## config.mk

```make
export PLATFORM = ihp-sg13g2
export DESIGN_NAME = scan_ctrl
export DESIGN_NICKNAME = d
export VERILOG_FILES = /design/src/rtl/scan_ctrl.sv
export SDC_FILE = /design/constraint.sdc
export NUM_CORES = 1
export LEC_CHECK = 0
export ABC_AREA = 1
export BUFFER_PORTS_ARGS = -buffer_cell sg13g2_buf_2
export CAP_MARGIN = 20
export CORE_UTILIZATION = 60
export CTS_BUF_LIST = sg13g2_buf_4 sg13g2_buf_8
export CTS_CLUSTER_DIAMETER = 40
export DETAILED_ROUTE_END_ITERATION = 8
export GPL_ROUTABILITY_DRIVEN = 1
export GPL_TIMING_DRIVEN = 0
export HOLD_SLACK_MARGIN = 0.05
export PLACE_DENSITY = 0.8
export SETUP_SLACK_MARGIN = 0.5
export SLEW_MARGIN = 20
export SYNTH_ARGS = -nofsm -noshare
export SYNTH_HDL_FRONTEND = slang
export SYNTH_SLANG_ARGS = --single-unit
```

## constraint.sdc

```tcl
create_clock -name CLK -period 2.8 [get_ports CLK]
set_input_delay 0.14 -clock CLK [delete_from_list [all_inputs] [get_ports CLK]]
set_output_delay 0.14 -clock CLK [all_outputs]
set_load 0.02 [all_outputs]
```

## src/rtl/scan_ctrl.sv

```systemverilog
// ---------------------------------------------------------------------------
// scan_ctrl -- multiplexed 7-segment display scanner
//
// Walks through up to DIGITS display positions. The position advances once
// per prescaler period of DIV enabled cycles. Masked positions are skipped
// and blanked. Hex data is taken from a display snapshot. That snapshot is
// refreshed from a holding register only at the frame wrap, so a frame
// never mixes old and new data.
//
// Parameters
//   DIGITS : number of multiplexed digits (2..16)
//   DIV    : enabled CLK cycles per digit dwell (>= 2)
//
// Ports
//   CLK   in   clock, all state changes on rising edge
//   RST   in   synchronous active-high reset
//   EN    in   scan enable; low freezes prescaler and scan state
//   DIR   in   0 = ascending index, 1 = descending index
//   MASK  in   [DIGITS]   per-digit enable (0 = skipped and blanked)
//   DATA  in   [4*DIGITS] hex nibbles, digit i = DATA[4i+3:4i]
//   LOAD  in   request to refresh the snapshot from DATA at next frame
//   DIG   out  [DIGITS]   registered active-low one-hot digit drive
//   SEL   out  [clog2(DIGITS)] registered current digit index
//   SEG   out  [7]        registered active-low segments, gfedcba
//   FRAME out  one-cycle pulse when the scan wraps around
// ---------------------------------------------------------------------------
module scan_ctrl #(
    parameter int DIGITS = 8,
    parameter int DIV    = 1000
) (
    input  logic                      CLK,
    input  logic                      RST,
    input  logic                      EN,
    input  logic                      DIR,
    input  logic [DIGITS-1:0]         MASK,
    input  logic [4*DIGITS-1:0]       DATA,
    input  logic                      LOAD,
    output logic [DIGITS-1:0]         DIG,
    output logic [$clog2(DIGITS)-1:0] SEL,
    output logic [6:0]                SEG,
    output logic                      FRAME
);

    localparam int SW = $clog2(DIGITS);
    localparam int PW = $clog2(DIV);

    // ST_WAIT: no digit has been selected yet since reset (first-tick flag).
    // ST_SCAN: normal stepping from the current SEL.
    typedef enum logic {
        ST_WAIT = 1'b0,
        ST_SCAN = 1'b1
    } state_t;

    state_t                state_reg, state_next;
    logic [PW-1:0]         prescale_reg, prescale_next;
    logic [SW-1:0]         sel_reg, sel_next;
    logic [DIGITS-1:0]     dig_reg, dig_next;
    logic [6:0]            seg_reg, seg_next;
    logic                  frame_reg, frame_next;
    logic [4*DIGITS-1:0]   snap_reg, snap_next;
    logic [4*DIGITS-1:0]   hold_reg, hold_next;
    logic                  pending_reg, pending_next;

    logic                  tick;
    logic                  mask_any;
    logic [SW-1:0]         lo_idx;
    logic [SW-1:0]         hi_idx;
    logic [SW-1:0]         step_idx;
    logic [3:0]            snap_nib [DIGITS];

    // Hex to active-low gfedcba.
    function automatic logic [6:0] hex7(input logic [3:0] n);
        logic [6:0] s;
        case (n)
            4'h0:    s = 7'h40;
            4'h1:    s = 7'h79;
            4'h2:    s = 7'h24;
            4'h3:    s = 7'h30;
            4'h4:    s = 7'h19;
            4'h5:    s = 7'h12;
            4'h6:    s = 7'h02;
            4'h7:    s = 7'h78;
            4'h8:    s = 7'h00;
            4'h9:    s = 7'h10;
            4'hA:    s = 7'h08;
            4'hB:    s = 7'h03;
            4'hC:    s = 7'h46;
            4'hD:    s = 7'h21;
            4'hE:    s = 7'h06;
            default: s = 7'h0E;
        endcase
        return s;
    endfunction

    // Index k positions away from cur in the scan direction, modulo DIGITS.
    function automatic logic [SW-1:0] offset_idx(input logic [SW-1:0] cur,
                                                 input int k,
                                                 input logic dn);
        int v;
        if (dn) begin
            v = (int'(cur) + DIGITS - k) % DIGITS;
        end else begin
            v = (int'(cur) + k) % DIGITS;
        end
        return SW'(v);
    endfunction

    // The segment lookup uses the snapshot value that will be current after
    // this edge. Then the first digit of a new frame already shows new data.
    for (genvar gi = 0; gi < DIGITS; gi++) begin : g_nib
        assign snap_nib[gi] = snap_next[4*gi +: 4];
    end

    assign mask_any = |MASK;
    assign tick     = EN && (prescale_reg == PW'(DIV - 1));

    // Prescaler
    always_comb begin
        prescale_next = prescale_reg;
        if (EN) begin
            prescale_next = tick ? '0 : prescale_reg + 1'b1;
        end
    end

    // Candidate indices: lowest and highest enabled digits for the first
    // tick, and the nearest enabled digit in the scan direction for later
    // ticks. The offset loop runs from farthest to nearest, so the last hit
    // is the nearest. Offset DIGITS maps back to sel_reg itself. That makes
    // a single enabled digit select itself, which is treated as a wrap.
    always_comb begin
        lo_idx   = '0;
        hi_idx   = '0;
        step_idx = sel_reg;
        for (int i = DIGITS - 1; i >= 0; i--) begin
            if (MASK[SW'(i)]) begin
                lo_idx = SW'(i);
            end
        end
        for (int i = 0; i < DIGITS; i++) begin
            if (MASK[SW'(i)]) begin
                hi_idx = SW'(i);
            end
        end
        for (int k = DIGITS; k >= 1; k--) begin
            if (MASK[offset_idx(sel_reg, k, DIR)]) begin
                step_idx = offset_idx(sel_reg, k, DIR);
            end
        end
    end

    // Scan FSM, frame detection, snapshot handling and output decode
    always_comb begin
        state_next   = state_reg;
        sel_next     = sel_reg;
        frame_next   = 1'b0;
        snap_next    = snap_reg;
        hold_next    = hold_reg;
        pending_next = pending_reg;
        dig_next     = '1;
        seg_next     = 7'h7F;

        // With every digit masked, nothing moves and no frame is produced.
        if (tick && mask_any) begin
            case (state_reg)
                ST_WAIT: begin
                    sel_next   = DIR ? hi_idx : lo_idx;
                    state_next = ST_SCAN;
                end
                default: begin
                    sel_next   = step_idx;
                    frame_next = DIR ? (step_idx >= sel_reg)
                                     : (step_idx <= sel_reg);
                end
            endcase
        end

        // The transfer uses the holding value from before this cycle. A LOAD
        // that lands on the wrap cycle therefore waits for the next frame.
        if (frame_next && pending_reg) begin
            snap_next    = hold_reg;
            pending_next = 1'b0;
        end
        if (EN && LOAD) begin
            hold_next    = DATA;
            pending_next = 1'b1;
        end

        // Blanking follows MASK every cycle, even while EN is low.
        if (state_next == ST_SCAN && MASK[sel_next]) begin
            dig_next[sel_next] = 1'b0;
            seg_next           = hex7(snap_nib[sel_next]);
        end
    end

    always_ff @(posedge CLK) begin
        if (RST) begin
            state_reg    <= ST_WAIT;
            prescale_reg <= '0;
            sel_reg      <= '0;
            dig_reg      <= '1;
            seg_reg      <= 7'h7F;
            frame_reg    <= 1'b0;
            snap_reg     <= '0;
            hold_reg     <= '0;
            pending_reg  <= 1'b0;
        end else begin
            state_reg    <= state_next;
            prescale_reg <= prescale_next;
            sel_reg      <= sel_next;
            dig_reg      <= dig_next;
            seg_reg      <= seg_next;
            frame_reg    <= frame_next;
            snap_reg     <= snap_next;
            hold_reg     <= hold_next;
            pending_reg  <= pending_next;
        end
    end

    assign DIG   = dig_reg;
    assign SEL   = sel_reg;
    assign SEG   = seg_reg;
    assign FRAME = frame_reg;

endmodule

```

## ihp-sg13g2_excerpts/config.mk

```make
# Excerpt of ihp-sg13g2/config.mk
# A value set with ?= is a default, which the design's own settings replace.
export DONT_USE_CELLS += \
sg13g2_lgcp_1 \
sg13g2_sighold \
sg13g2_slgcp_1 \
sg13g2_dfrbp_2
export IO_PLACER_V ?= Metal2
export IO_PLACER_H ?= Metal3
export CORE_MARGIN ?= 17.5
export PLACE_DENSITY ?= 0.65
export MIN_ROUTING_LAYER    ?= Metal2
export MAX_ROUTING_LAYER    ?= Metal5
```

## ihp-sg13g2_excerpts/tech.lef

```lef
# Excerpt of ihp-sg13g2/lef/sg13g2_tech.lef
LAYER Metal2
  TYPE ROUTING ;
  DIRECTION VERTICAL ;
  PITCH 0.48 ;
  WIDTH 0.20 ;
END Metal2
LAYER Metal3
  TYPE ROUTING ;
  DIRECTION HORIZONTAL ;
  PITCH 0.42 ;
  WIDTH 0.20 ;
END Metal3
LAYER Metal4
  TYPE ROUTING ;
  DIRECTION VERTICAL ;
  PITCH 0.48 ;
  WIDTH 0.20 ;
END Metal4
LAYER Metal5
  TYPE ROUTING ;
  DIRECTION HORIZONTAL ;
  PITCH 0.42 ;
  WIDTH 0.20 ;
END Metal5
# Excerpt of ihp-sg13g2/lef/sg13g2_stdcell.lef
SITE CoreSite
  CLASS CORE ;
  SIZE 0.48 BY 3.78 ;
END CoreSite
```

## ihp-sg13g2_excerpts/setRC.tcl

```tcl
# Excerpt of ihp-sg13g2/setRC.tcl
# Resistance in kohm and capacitance in pF, per um of wire. Final timing uses extracted values instead.
set_layer_rc -layer Metal2 -resistance 2.53519E-03 -capacitance 1.69121E-04
set_layer_rc -layer Metal3 -resistance 1.54329E-03 -capacitance 1.82832E-04
set_layer_rc -layer Metal4 -resistance 6.31424E-04 -capacitance 1.66454E-04
set_layer_rc -layer Metal5 -resistance 6.84051E-04 -capacitance 8.57431E-05
set_wire_rc -signal -resistance 2.07259E-03 -capacitance 1.73072E-04
set_wire_rc -clock -resistance 2.48603E-03 -capacitance 1.44812E-04
```

## ihp-sg13g2_excerpts/cells.lib

```liberty
/* Parts of the Liberty data used for synthesis and timing (excerpt, values as in the source).
   Cells: for some kinds of gate, the type with the most total area after synthesis (run 1). It also
   covers part of the worst setup path after synthesis (run 1). Some of that path's arcs have their
   delay table, with only the index points near the path's slews and loads. Where several tables fit
   an arc's edges, the slowest sets its delay; tables that set no delay on this path are left out.
   Everything else is left out. */
/* ihp-sg13g2/lib/sg13g2_stdcell_typ_1p20V_25C.lib */
library (sg13g2_stdcell_typ_1p20V_25C) {
  delay_model : table_lookup;
  capacitive_load_unit (1,pf);
  leakage_power_unit : "1pW";
  time_unit : "1ns";
  voltage_unit : "1V";
  nom_temperature : 25;
  nom_voltage : 1.2;
  operating_conditions (sg13g2_stdcell_typ_1p20V_25C) {
    process : 1;
    temperature : 25;
    voltage : 1.2;
  }
  lu_table_template (TIMING_DELAY_7x7ds1) {
    variable_1 : input_net_transition;
    variable_2 : total_output_net_capacitance;
  }
  cell (sg13g2_a21oi_1) {
    area : 9.072;
    cell_leakage_power : 114.477;
    pin (Y) {
      direction : "output";
      function : "!((A1*A2)+B1)";
    }
    pin (A1) {
      direction : "input";
      capacitance : 0.00301392;
    }
    pin (A2) {
      direction : "input";
      capacitance : 0.00304949;
    }
    pin (B1) {
      direction : "input";
      capacitance : 0.00287829;
    }
  }
  cell (sg13g2_a21oi_2) {
    area : 14.5152;
    pin (Y) {
      direction : "output";
      function : "!((A1*A2)+B1)";
      timing () {
        related_pin : "B1";
        timing_sense : negative_unate;
        timing_type : combinational;
        when : "(A1 * !A2)";
        cell_rise (TIMING_DELAY_7x7ds1) {
          index_1 ("0.0186, 0.0966");
          index_2 ("0.001, 0.0468");
          values ( \
            "0.0401992, 0.177198", \
            "0.0660543, 0.212434" \
          );
        }
      }
    }
    pin (A1) {
      direction : "input";
      capacitance : 0.00581304;
    }
    pin (A2) {
      direction : "input";
      capacitance : 0.00608028;
    }
    pin (B1) {
      direction : "input";
      capacitance : 0.00564011;
    }
  }
  cell (sg13g2_buf_16) {
    area : 45.36;
    pin (X) {
      direction : "output";
      function : "A";
      timing () {
        related_pin : "A";
        timing_sense : positive_unate;
        timing_type : combinational;
        cell_fall (TIMING_DELAY_7x7ds1) {
          index_1 ("0.0186, 0.0966");
          index_2 ("0.001, 0.3744");
          values ( \
            "0.0631229, 0.12956", \
            "0.100157, 0.167888" \
          );
        }
      }
    }
    pin (A) {
      direction : "input";
      capacitance : 0.0170499;
    }
  }
  cell (sg13g2_dfrbpq_1) {
    area : 48.9888;
    cell_leakage_power : 510.516;
    pin (Q) {
      direction : "output";
      function : "IQ";
      timing () {
        related_pin : "CLK";
        timing_sense : non_unate;
        timing_type : rising_edge;
        cell_rise (TIMING_DELAY_7x7ds1) {
          index_1 ("0.0186, 0.0966");
          index_2 ("0.001, 0.0234, 0.039");
          values ( \
            "0.156312, 0.221556, 0.264872", \
            "0.193883, 0.259702, 0.303134" \
          );
        }
      }
    }
    pin (CLK) {
      direction : "input";
      capacitance : 0.00276968;
    }
    pin (D) {
      direction : "input";
      capacitance : 0.00141962;
    }
    pin (RESET_B) {
      direction : "input";
      capacitance : 0.00508666;
    }
    ff (IQ,IQN) {
      clear : "RESET_B'";
      clocked_on : "CLK";
      next_state : "D";
    }
  }
  cell (sg13g2_inv_2) {
    area : 7.2576;
    pin (Y) {
      direction : "output";
      function : "!(A)";
      timing () {
        related_pin : "A";
        timing_sense : negative_unate;
        timing_type : combinational;
        cell_fall (TIMING_DELAY_7x7ds1) {
          index_1 ("0.0186, 0.0966, 0.174");
          index_2 ("0.001, 0.0468, 0.078");
          values ( \
            "0.0173028, 0.0716669, 0.106156", \
            "0.0342181, 0.117249, 0.15504", \
            "0.0429622, 0.15119, 0.195612" \
          );
        }
      }
    }
    pin (A) {
      direction : "input";
      capacitance : 0.00567488;
    }
  }
  cell (sg13g2_nand2_1) {
    area : 7.2576;
    cell_leakage_power : 81.2456;
    pin (Y) {
      direction : "output";
      function : "!(A*B)";
      timing () {
        related_pin : "A";
        timing_sense : negative_unate;
        timing_type : combinational;
        cell_rise (TIMING_DELAY_7x7ds1) {
          index_1 ("0.0186, 0.0966");
          index_2 ("0.001, 0.0234");
          values ( \
            "0.022718, 0.0868603", \
            "0.0437056, 0.129513" \
          );
        }
      }
    }
    pin (A) {
      direction : "input";
      capacitance : 0.00288593;
    }
    pin (B) {
      direction : "input";
      capacitance : 0.00297812;
    }
  }
  cell (sg13g2_nor2_1) {
    area : 7.2576;
    cell_leakage_power : 82.9235;
    pin (Y) {
      direction : "output";
      function : "!(A+B)";
    }
    pin (A) {
      direction : "input";
      capacitance : 0.00304068;
    }
    pin (B) {
      direction : "input";
      capacitance : 0.00291906;
    }
  }
  cell (sg13g2_nor2_2) {
    area : 10.8864;
    pin (Y) {
      direction : "output";
      function : "!(A+B)";
      timing () {
        related_pin : "B";
        timing_sense : negative_unate;
        timing_type : combinational;
        cell_rise (TIMING_DELAY_7x7ds1) {
          index_1 ("0.0186, 0.0966");
          index_2 ("0.001, 0.0234, 0.039");
          values ( \
            "0.0310609, 0.0993172, 0.144975", \
            "0.0515849, 0.133242, 0.179925" \
          );
        }
      }
    }
    pin (A) {
      direction : "input";
      capacitance : 0.00580332;
    }
    pin (B) {
      direction : "input";
      capacitance : 0.00560432;
    }
  }
  cell (sg13g2_o21ai_1) {
    area : 9.072;
    pin (Y) {
      direction : "output";
      function : "!((A1+A2)*B1)";
      timing () {
        related_pin : "B1";
        timing_sense : negative_unate;
        timing_type : combinational;
        when : "(!A1 * A2)";
        cell_rise (TIMING_DELAY_7x7ds1) {
          index_1 ("0.0186, 0.0966");
          index_2 ("0.001, 0.0234");
          values ( \
            "0.0262113, 0.103863", \
            "0.049992, 0.147256" \
          );
        }
      }
    }
    pin (A1) {
      direction : "input";
      capacitance : 0.00337155;
    }
    pin (A2) {
      direction : "input";
      capacitance : 0.0033406;
    }
    pin (B1) {
      direction : "input";
      capacitance : 0.00320963;
    }
  }
}
```

Cells and area after synthesis (run 1), for the excerpt's cell types
cells by type
  cell type                      count  area of all instances (um^2)
  dfrbpq_1                       95     4,653.9
  nand2_1                        115    834.6
  nor2_1                         84     609.6
  a21oi_1                        56     508.0
  o21ai_1                        46     417.3
  nor2_2                         15     163.3
  buf_16                         2      90.7
  inv_2                          5      36.3
  a21oi_2                        1      14.5
  types not in the excerpt (21)  310    2,792.2
  total                          729    10,120.5

Worst setup path after synthesis (run 1), arc by arc
OpenSTA, ideal clock, no wires.

start of the path
  kind = reg2reg
  launch clock arrival = 0.0000 ns

arcs
  cell type       arc       edges         input transition (ns)  load (pF)  cell delay (ns)  arrival at the output (ns)
  dfrbpq_1        CLK -> Q  rise -> rise  0.0000                 0.0373     0.2511           0.2511
  buf_16          A -> X    rise -> rise  0.1589                 0.0432     0.1220           0.3731
  inv_8           A -> Y    rise -> fall  0.0312                 0.0233     0.0257           0.3988
  nand2_2         B -> Y    fall -> rise  0.0174                 0.0088     0.0353           0.4342
  nand3_1         A -> Y    rise -> fall  0.0387                 0.0113     0.1144           0.5486
  nand2_2         B -> Y    fall -> rise  0.1177                 0.0282     0.1060           0.6546
  nand2b_1        B -> Y    rise -> fall  0.0855                 0.0031     0.0678           0.7224
  o21ai_1         B1 -> Y   fall -> rise  0.0399                 0.0093     0.0635           0.7859
  inv_2           A -> Y    rise -> fall  0.1309                 0.0085     0.0536           0.8395
  nand2_2         A -> Y    fall -> rise  0.0376                 0.0088     0.0372           0.8767
  nand2_2         A -> Y    rise -> fall  0.0365                 0.0111     0.0558           0.9325
  a21oi_2         B1 -> Y   fall -> rise  0.0480                 0.0031     0.0564           0.9889
  (+13 left out)  --        --            --                     --         --               --
  buf_8           A -> X    fall -> fall  0.0978                 0.0510     0.1185           1.7782
  buf_16          A -> X    fall -> fall  0.0368                 0.0417     0.0790           1.8573
  nor2_1          B -> Y    fall -> rise  0.0244                 0.0060     0.0670           1.9243
  nor3_1          B -> Y    rise -> fall  0.0687                 0.0055     0.0576           1.9820
  nor2_2          B -> Y    fall -> rise  0.0406                 0.0029     0.0431           2.0250
  nand2_1         A -> Y    rise -> fall  0.0345                 0.0055     0.0543           2.0793
  nor2_2          B -> Y    fall -> rise  0.0458                 0.0237     0.1122           2.1914
  nor2_2          A -> Y    rise -> fall  0.1167                 0.0059     0.0628           2.2542
  nand2_1         A -> Y    fall -> rise  0.0388                 0.0057     0.0427           2.2969
  nand2_2         A -> Y    rise -> fall  0.0379                 0.0051     0.0423           2.3392
  nor2b_1         A -> Y    fall -> rise  0.0314                 0.0029     0.0507           2.3899
  nand2_1         A -> Y    rise -> fall  0.0457                 0.0014     0.0400           2.4299

end of the path
  arrival = 2.4299 ns
  required time = 2.6799 ns
  slack = 0.2500 ns

==> results of run 1 <==
worst max-delay path: cells and delay by family, from the launching register on:
kind	cells	cell delay (ns)
compound gates	4	0.43
buf+inv	11	0.84
flops	1	0.21
simple gates	19	1.66
cell families after synthesis:
family	after synthesis	synth area share [%]
and+or+nand+nor	394	33.5
xor gates and xnor gates	3	0.430
AOI/OAI and AO/OA	113	10.5
DFF	95	46.0
other	1	0.0717
buffers and inverters	123	9.56
per-layer routing:
metal	global-route usage, %	up-vias	share of wire [%]
Metal4	0.876	26	15
Metal1	-	3071	-
Metal2	35.1	3025	47
Metal3	18.5	653	37
Metal5	0	-	0.45
cell usage in the layout (no fill, tap or decap):
| cell type | instances |
|---|---|
| a21o_1 | 5 |
| a21oi_1 | 52 |
| a21oi_2 | 5 |
| a22oi_1 | 5 |
| and2_1 | 5 |
| and3_1 | 11 |
| buf_1 | 146 |
| buf_16 | 13 |
| buf_2 | 76 |
| buf_4 | 5 |
| buf_8 | 26 |
| dfrbpq_1 | 93 |
| dfrbpq_2 | 2 |
| dlygate4sd3_1 | 34 |
| inv_1 | 95 |
| inv_16 | 1 |
| inv_2 | 7 |
| inv_4 | 2 |
| nand2_1 | 83 |
| nand2_2 | 61 |
| nand2b_1 | 28 |
| nand2b_2 | 7 |
| nand3_1 | 44 |
| nand4_1 | 22 |
| nor2_1 | 60 |
| nor2_2 | 39 |
| nor2b_1 | 5 |
| nor2b_2 | 1 |
| nor3_1 | 20 |
| nor3_2 | 6 |
| nor4_1 | 1 |
| nor4_2 | 1 |
| o21ai_1 | 46 |
| tiehi | 95 |
| xnor2_1 | 3 |
power by group through the flow:
stage,logic [W],clock network (W),registers [W]
after floorplan,0.000123,0,0.00186
after global placement,0.000173,0,0.00187
after detailed placement,0.000188,0,0.00187
after CTS,0.000247,0.000821,0.00185
after global routing,0.000299,0.000883,0.00185
final,0.000278,0.000825,0.00185
worst max path at each step:
stage                      start           endpoint  depth (start not counted)
2_1_floorplan  SEL[1]$_SDFF_PP0_  SEG[0]$_SDFF_PP1_                         36
3_3_place_gp   SEL[1]$_SDFF_PP0_  SEG[0]$_SDFF_PP1_                         31
3_5_place_dp   SEL[0]$_SDFF_PP0_  SEG[2]$_SDFF_PP1_                         37
4_1_cts        SEL[0]$_SDFF_PP0_  SEG[3]$_SDFF_PP1_                         37
5_1_grt        SEL[2]$_SDFF_PP0_  SEG[1]$_SDFF_PP1_                         39
6_report       SEL[0]$_SDFF_PP0_  SEG[2]$_SDFF_PP1_                         34
area by class of cell:
type	count	area, um2
inverter	90	543
buffer	33	539
sequential	95	4660
tie	95	689
multi-input combinational	510	4800
timing repair buffer	250	2650
clock buffer	17	392
clock inverter	15	81.6
fill	457	1820
metrics by stage:
step	total power, W	worst slack (ns)	hold slack [ns]	util, %	cells
after CTS	0.00291	-0.181	0.0729	85.8	1066
after global placement	0.00204	-0.0309	0.283	70.3	884
after global routing	0.00303	-0.684	0.0980	88.8	1105
after detailed placement	0.00206	-0.944	0.292	71.7	915
after floorplan	0.00199	0.334	0.255	-	823
final	0.00295	-0.473	0.101	88.8	1105
what timing repair did:
action / 4_1_cts / 5_1_grt
endpoints found under the setup margin: 47 / 48
cloned: 0 / 0
pin swaps: 58 / 41
setup buffers: 85 / 39
hold endpoints to repair: 33 / 0
hold buffers: 34 / 0
gates resized for setup: 89 / 45
==> results.toml, run 1 <==
[hold_path]
whs_path_depth = 2
hold_path_class = "in2reg"
min_to = "state_reg$_SDFF_PP0_"
hp-start = "RST"

[logic_synthesis]
yosysSeqAreaShare_pct = 46.0
ys_warn_count = 1
synth.cells.most_frequent = "nand2_1, dfrbpq_1, inv_1, nor2_1, a21oi_1"
synthFlopType = "dfrbpq_1"
synth_cell_types = 30
synth_top_area_share_pct = 46.0
syn_inst = 729
ys_seq_elements = 95
synth.most_common_cell = "nand2_1"
synth_area_um2 = 10100
synthTopCellsByArea = "dfrbpq_1, nand2_1, nor2_1, a21oi_1, inv_1"
synth_top_cell_by_area = "dfrbpq_1"
syn_area_per_cell_um2 = 13.9

[detailed_routing]
route.metal4.wl_um = 4520
drc_errors = 0
detail-route-antenna-nets = 0
drt-total-wl_um = 29800
vias = 6775
wl_metal3_um = 11100
wl_metal2_um = 14000
vias_per_cell = 6.13
wire_per_inst_um = 27.0
drt_pass1_iterations = 5
drtIter0Drc = 788

[worst_setup_path]
critPathArrivalTime_ns = 3.48
cp-end-kind = "register"
worstRegToRegCells = 34
path_max_fanout = 8
criticalPathCategory = "reg2reg"
cp.required_ns = 3.01
worstReg2RegEnd = "SEG[2]$_SDFF_PP1_"
critical-path-slowest-cell = "dfrbpq_2"
reg2reg_setup_slack_ns = -0.47
cp-start-kind = "register"
timing.rr.start = "SEL[0]$_SDFF_PP0_"
crit_top_cell = "nand2_2"
critPathMaxStageDelay_ns = 0.21

[grt]
grt.total_usage_pct = 13.1
grt-ovfl-total = 0
grt_pass1_vias = 5982
antenna_found_initial = 0
grt_pass1_wl_um = 40400
grt_max_degree = 17

[floorplanning]
dieArea_um2 = 27200
initial_core_util_pct = 62.6
die_height_um = 165
taps = 0
pin_count = 64
fp.dieW_um = 165
rows = 33
core-area_um2 = 16200

[layout]
layout-drive-gt1-share_pct = 22.8
antenna_cells = 0
syn2layout_area_growth_pct = 41.8
postLayoutCellArea_um2 = 14400
nets = 1137

[power_and_ir_drop]
powerDensity_nw_per_um2 = 206
p_leak_nw = 254
p_comb_share_pct = 9.4
pwr-share-seq_pct = 62.6
p_switching_w = 0.000542
power.internal_w = 0.00241
switching_share_pct = 18.4
ir_worst_vdd_mv = 3.23
clkPwrFrac_pct = 28.0

[timing]
drv_fanout = 1
hold_viol_final = 0
max_clock_freq_mhz = 306
finClkSkew_ns = 0.00575
worstMarginPinSlew_ns = 0.309
rsz0062_at_grt = "true"
slew_viol_final = 0
tns_ns = -5.26
fin_crit_ns = 3.27
setup_viol = 19
post-route-period-util_pct = 117
fin_ws_ns = -0.473
relSlewSlack_pct = 87.7

[placement]
numPortBuffers = 61
dpl_cell_area_um2 = 11600
dp_hpwl_um = 17000
gp_congestion = 0.503

[outcome]
outcome = "finished with violations"
violations = "max-fanout violations, negative setup slack"

[clock_network]
cts_buffers = 17
cts_tree = "built"
clk_latency_ns = 0.34
clock_path_buffers = 2
cts_root_buf = "buf_4"
cts.sink_count = 95
cts_max_level = 4
path_clk_slew_ns = 0.04

[job]
drv_cap = 0
(Power assumes the default switching activity.)
==> inputs of run 2 (changes only) <==
Settings changed: CORE_UTILIZATION 60 to 59, CTS_BUF_LIST sg13g2_buf_4 sg13g2_buf_8 to unset, PLACE_DENSITY 0.8 to 0.79.
==> run 2 against run 1 <==
  * Non-clock buffer count decreased by 1
  * Die area increased by 1.3%
  * Clock power increased by 4.0%
  * Global-route usage decreased by 0.57 points
  * Critical endpoint is now SEG[3]$_SDFF_PP1_
  * The run still ends with max-fanout violations, negative setup slack unresolved
  * Maximum frequency increased by 4.4%
  * Clock skew increased by 0.0015 ns
  * Cell count decreased by 0.18%
  * First-iteration DRC count increased by 7.9%
  * Routed wire length decreased by 4.9%
  * Worst hold slack got worse by 0.0024 ns
==> results.toml, run 2 (same netlist as run 1, synthesis figures left out) <==
[timing]
worstMarginPinSlew_ns = 0.303
relSlewSlack_pct = 87.9
fin_crit_ns = 3.13
hold_ws_ns = 0.0982
max_clock_freq_mhz = 319
slew_viol_final = 0
rsz0062_at_grt = "true"
setup_viol = 17
hold_viol_final = 0
post-route-period-util_pct = 112
drv_fanout = 1
fin_ws_ns = -0.334
finClkSkew_ns = 0.00729

[detailed_routing]
wire_per_inst_um = 25.7
wl_metal3_um = 10300
vias = 6627
wl_metal2_um = 14200
route.metal4.wl_um = 3720
detail-route-antenna-nets = 0
drtIter0Drc = 850
vias_per_cell = 6.01
drt_pass1_iterations = 5
drt-total-wl_um = 28300
drc_errors = 0

[power_and_ir_drop]
ir_worst_vdd_mv = 3.65
powerDensity_nw_per_um2 = 206
p_leak_nw = 278

[placement]
dp_hpwl_um = 16800
gp_congestion = 0.498
numPortBuffers = 61
dp_slack_ns = -0.846
dpl_cell_area_um2 = 11600

[layout]
antenna_cells = 0
nets = 1136
postLayoutCellArea_um2 = 14500
post-route-util_pct = 86.4
final_cell_mix = "buf_1, tiehi, dfrbpq_1"
layout-drive-gt1-share_pct = 24.4
final_common_cell = "buf_1"
syn2layout_area_growth_pct = 43.3

[worst_setup_path]
critPathMaxStageDelay_ns = 0.21
crit_top_cell = "nand2_1"
critPathArrivalTime_ns = 3.36
cp-end-kind = "register"
path_max_fanout = 8
criticalPathCategory = "reg2reg"
critical-path-slowest-cell = "dfrbpq_2"
cp-start-kind = "register"
cp.required_ns = 3.03

[floorplanning]
taps = 0
fp.dieW_um = 166
core-area_um2 = 16800
pin_count = 64
rows = 34
initial_core_util_pct = 60.3
die_height_um = 166
dieArea_um2 = 27500

[grt]
antenna_found_initial = 0
grt_max_degree = 17
grt_pass1_wl_um = 39900
grt_pass1_vias = 5879
grt.total_usage_pct = 12.6
grt-ovfl-total = 0

[clock_network]
clk_latency_ns = 0.35
clock_path_buffers = 2
cts_buffers = 17
path_clk_slew_ns = 0.04
cts_root_buf = "buf_4"
cts_tree = "built"
cts_max_level = 4
cts.sink_count = 95

[outcome]
outcome = "finished with violations"
violations = "max-fanout violations, negative setup slack"

[hold_path]
hold_path_class = "in2reg"

[job]
drv_cap = 0
-- run 2: cell count changes in the layout (fill, tap and decap cells not counted), sizes merged --
cell and change:
inv -14, buf +12
-- run 2: what timing repair did --
| item | CTS | global route |
|---|---|---|
| hold buffers | 34 | 0 |
| hold endpoints to repair | 33 | 0 |
| pin swaps | 60 | 53 |
| setup buffers | 100 | 23 |
| setup endpoints to repair | 48 | 50 |
| gates resized for setup | 96 | 53 |
-- run 2: worst paths after layout --
check / from / to / slack, ns / cells past startpoint
min reg2reg: hold_reg[3]$_SDFFE_PP0P_ / hold_reg[3]$_SDFFE_PP0P_ / 0.30 / 2
max reg2reg: SEL[0]$_SDFF_PP0_ / SEG[3]$_SDFF_PP1_ / -0.33 / 34
min: EN / prescale_reg[1]$_SDFFE_PP0P_ / 0.1 / 5
max: SEL[0]$_SDFF_PP0_ / SEG[3]$_SDFF_PP1_ / -0.33 / 34
-- run 2: metrics by stage --
| step | setup TNS [ns] | std cells | total power, W |
|---|---|---|---|
| 2_1_floorplan | 0 | 823 | 0.00199 |
| 3_3_place_gp | -1.84 | 884 | 0.00204 |
| 3_5_place_dp | -13.50 | 915 | 0.00206 |
| 4_1_cts | -1.20 | 1080 | 0.00296 |
| 5_1_grt | -7.35 | 1103 | 0.00307 |
| 6_report | -3.20 | 1103 | 0.00298 |
-- run 2: power breakdown --
group | internal, W | total, W | switching, W
sequential | 0.00184 | 0.00185 | 0.00000884
clock | 0.000485 | 0.000858 | 0.000373
combinational | 0.000124 | 0.000277 | 0.000152
total | 0.00245 | 0.00298 | 0.000534
-- run 2: metal layers --
metal | part of all wire, % | track usage, % | vias to the layer above
Metal5 | 0.30 | 0 | -
Metal4 | 13 | 0.329 | 13
Metal3 | 36 | 16.7 | 519
Metal2 | 50 | 35.6 | 3023
Metal1 | - | - | 3072
-- run 2: final cells by class --
cell class | count | area (um2)
Inverter | 90 | 530
Sequential cell | 95 | 4660
Fill cell | 544 | 2280
Clock buffer | 30 | 486
Tie cell | 95 | 689
Buffer | 33 | 539
Timing Repair Buffer | 249 | 2760
Multi-Input combinational cell | 510 | 4830
Clock inverter | 1 | 5.44
-- run 2: worst max-delay path: cells and delay by family, from the launching register on --
family | cells | cell delay (ns)
AO/OA/AOI/OAI | 1 | 0.13
buffers and inverters | 8 | 0.60
flip-flops | 1 | 0.21
AND/OR/NAND/NOR | 25 | 2.08
==> inputs of run 3 (changes only) <==
Clock period 2.8 ns to 3.4 ns, I/O delays scaled along.
==> run 3 against run 2 <==
  * The flow finishes with violations (max-fanout violations)
  * Power is 21% lower
  * Maximum frequency fell by 0.13%
  * Count of clock-buffer cells in the layout is 13 lower
  * Setup slack better by 0.60 ns
  * Register-to-register slack improved by 0.60 ns
  * Sequential share of layout area rose by 1.6 points
  * Via count shrank 4.1%
  * Cell count down 3.3%
  * Die area unchanged
  * Largest cell class unchanged
  * Highest routed layer unchanged
==> results.toml, run 3 (same netlist as run 1, synthesis figures left out) <==
[outcome]
outcome = "finished with violations"
violations = "max-fanout violations"

[detailed_routing]
drtIter0Drc = 595
wire_per_inst_um = 24.7
vias = 6353
drt-total-wl_um = 26300
detail-route-antenna-nets = 0
route.metal4.wl_um = 2910
wl_metal3_um = 10200
drt_pass1_iterations = 5
drc_errors = 0
vias_per_cell = 5.95
wl_metal2_um = 13200

[power_and_ir_drop]
powerDensity_nw_per_um2 = 171
clkPwrFrac_pct = 27.1
switching_share_pct = 17.4
p_total_w = 0.00237
power.internal_w = 0.00196
p_switching_w = 0.000411
p_comb_share_pct = 8.7
p_leak_nw = 290
ir_worst_vdd_mv = 2.32
pwr-share-seq_pct = 64.2

[floorplanning]
core-area_um2 = 16800
die_height_um = 166
fp.dieW_um = 166
dieArea_um2 = 27500
pin_count = 64
taps = 0
initial_core_util_pct = 60.3
rows = 34

[clock_network]
cts_max_level = 4
cts_tree = "built"
clk_latency_ns = 0.35
cts.sink_count = 95
clock_path_buffers = 2
path_clk_slew_ns = 0.04
cts_root_buf = "buf_4"
cts_buffers = 17

[worst_setup_path]
criticalPathCategory = "reg2reg"
critical-path-slowest-cell = "dfrbpq_2"
critPathMaxStageDelay_ns = 0.21
cp-startpoint = "SEL[0]$_SDFF_PP0_"
path_max_fanout = 8
timing.rr.start = "SEL[0]$_SDFF_PP0_"
cp.required_ns = 3.61
path_buf_inv = 9
cp-start-kind = "register"
crit_top_cell = "nand2_2"
cp-end-kind = "register"
critPathArrivalTime_ns = 3.35
critical_path.top_delay_family = "simple AND/OR/NAND/NOR gates"

[layout]
syn2layout_area_growth_pct = 36.6
fin_cells = 1067
final_common_cell = "buf_1"
antenna_cells = 0
final_cell_mix = "buf_1, nand2_1, tiehi"
layout-drive-gt1-share_pct = 21.3
nets = 1113

[timing]
finClkSkew_ns = 0.0148
rsz0062_at_grt = "true"
tns_ns = 0
max_clock_freq_mhz = 319
relSlewSlack_pct = 90.0
setup_viol = 0
hold_ws_ns = 0.0902
drv_fanout = 1
hold_viol_final = 0
post-route-period-util_pct = 92.3
fin_crit_ns = 3.14
slew_viol_final = 0
worstMarginPinSlew_ns = 0.251

[placement]
dp_hpwl_um = 17300
place_inst = 915
gp_congestion = 0.509
numPortBuffers = 61

[grt]
grt-ovfl-total = 0
grt_max_degree = 17
antenna_found_initial = 0
grt_pass1_vias = 5681
grt_pass1_wl_um = 38500
grt.total_usage_pct = 12.2

[hold_path]
hp-start = "RST"
hold_path_class = "in2reg"

[job]
drv_cap = 0
[run 3: final timing paths]
| kind | to | slack, ns | cells after the start |
|---|---|---|---|
| worst max-delay path | SEG[0]$_SDFF_PP1_ | 0.26 | 35 |
| worst min-delay path | prescale_reg[0]$_SDFFE_PP0P_ | 0.09 | 2 |
| worst max register to register | SEG[0]$_SDFF_PP1_ | 0.26 | 35 |
| worst min register to register | hold_reg[19]$_SDFFE_PP0P_ | 0.29 | 2 |
[run 3: per-stage QoR]
| step | setup WS [ns] | util [%] | area (um2) |
|---|---|---|---|
| 6_report | 0.262 | 82.4 | 13800 |
| 5_1_grt | -0.0255 | 82.4 | 13800 |
| 4_1_cts | 0.419 | 79.7 | 13400 |
| 3_5_place_dp | -0.374 | 69.0 | 11600 |
| 3_3_place_gp | 0.534 | 67.7 | 11400 |
| 2_1_floorplan | 0.850 | - | 10800 |
[run 3: worst reg2reg max path, delay by kind of cell (launching register included)]
family,cells,stage delay [ns]
buf+inv,9,0.73
flops,1,0.21
simple gates,22,1.60
compound gates,4,0.46
[run 3: what timing repair did]
action,CTS,global route
hold buffers,32,2
cloned,0,0
hold endpoints to repair,32,2
setup buffers,64,36
endpoints found under the setup margin,41,19
pin swaps,48,41
gates resized for setup,77,32
[run 3: area by class of cell]
class	instances	area (um2)
fillers	663	2950
repair buffers	226	2370
plain buffers	33	495
clock inverters	1	5.44
multi-input cells	510	4680
inverters	90	528
tie cells	95	689
flip-flops and latches	95	4660
clock buffers	17	392
[run 3: per-layer routing]
layer,GRT usage [%],part of all wire [%],up-vias
Metal1,-,-,3013
Metal2,33.1,50,2865
Metal3,16.7,39,461
Metal4,1.25,11,14
Metal5,0,0.28,-
[run 3: power by group through the flow]
stage	registers [W]	logic (W)	clock network [W]
final	0.00152	0.000206	0.000642
after global routing	0.00152	0.000224	0.000692
after CTS	0.00152	0.000190	0.000643
after detailed placement	0.00154	0.000155	0
after global placement	0.00154	0.000143	0
after floorplan	0.00154	0.000101	0
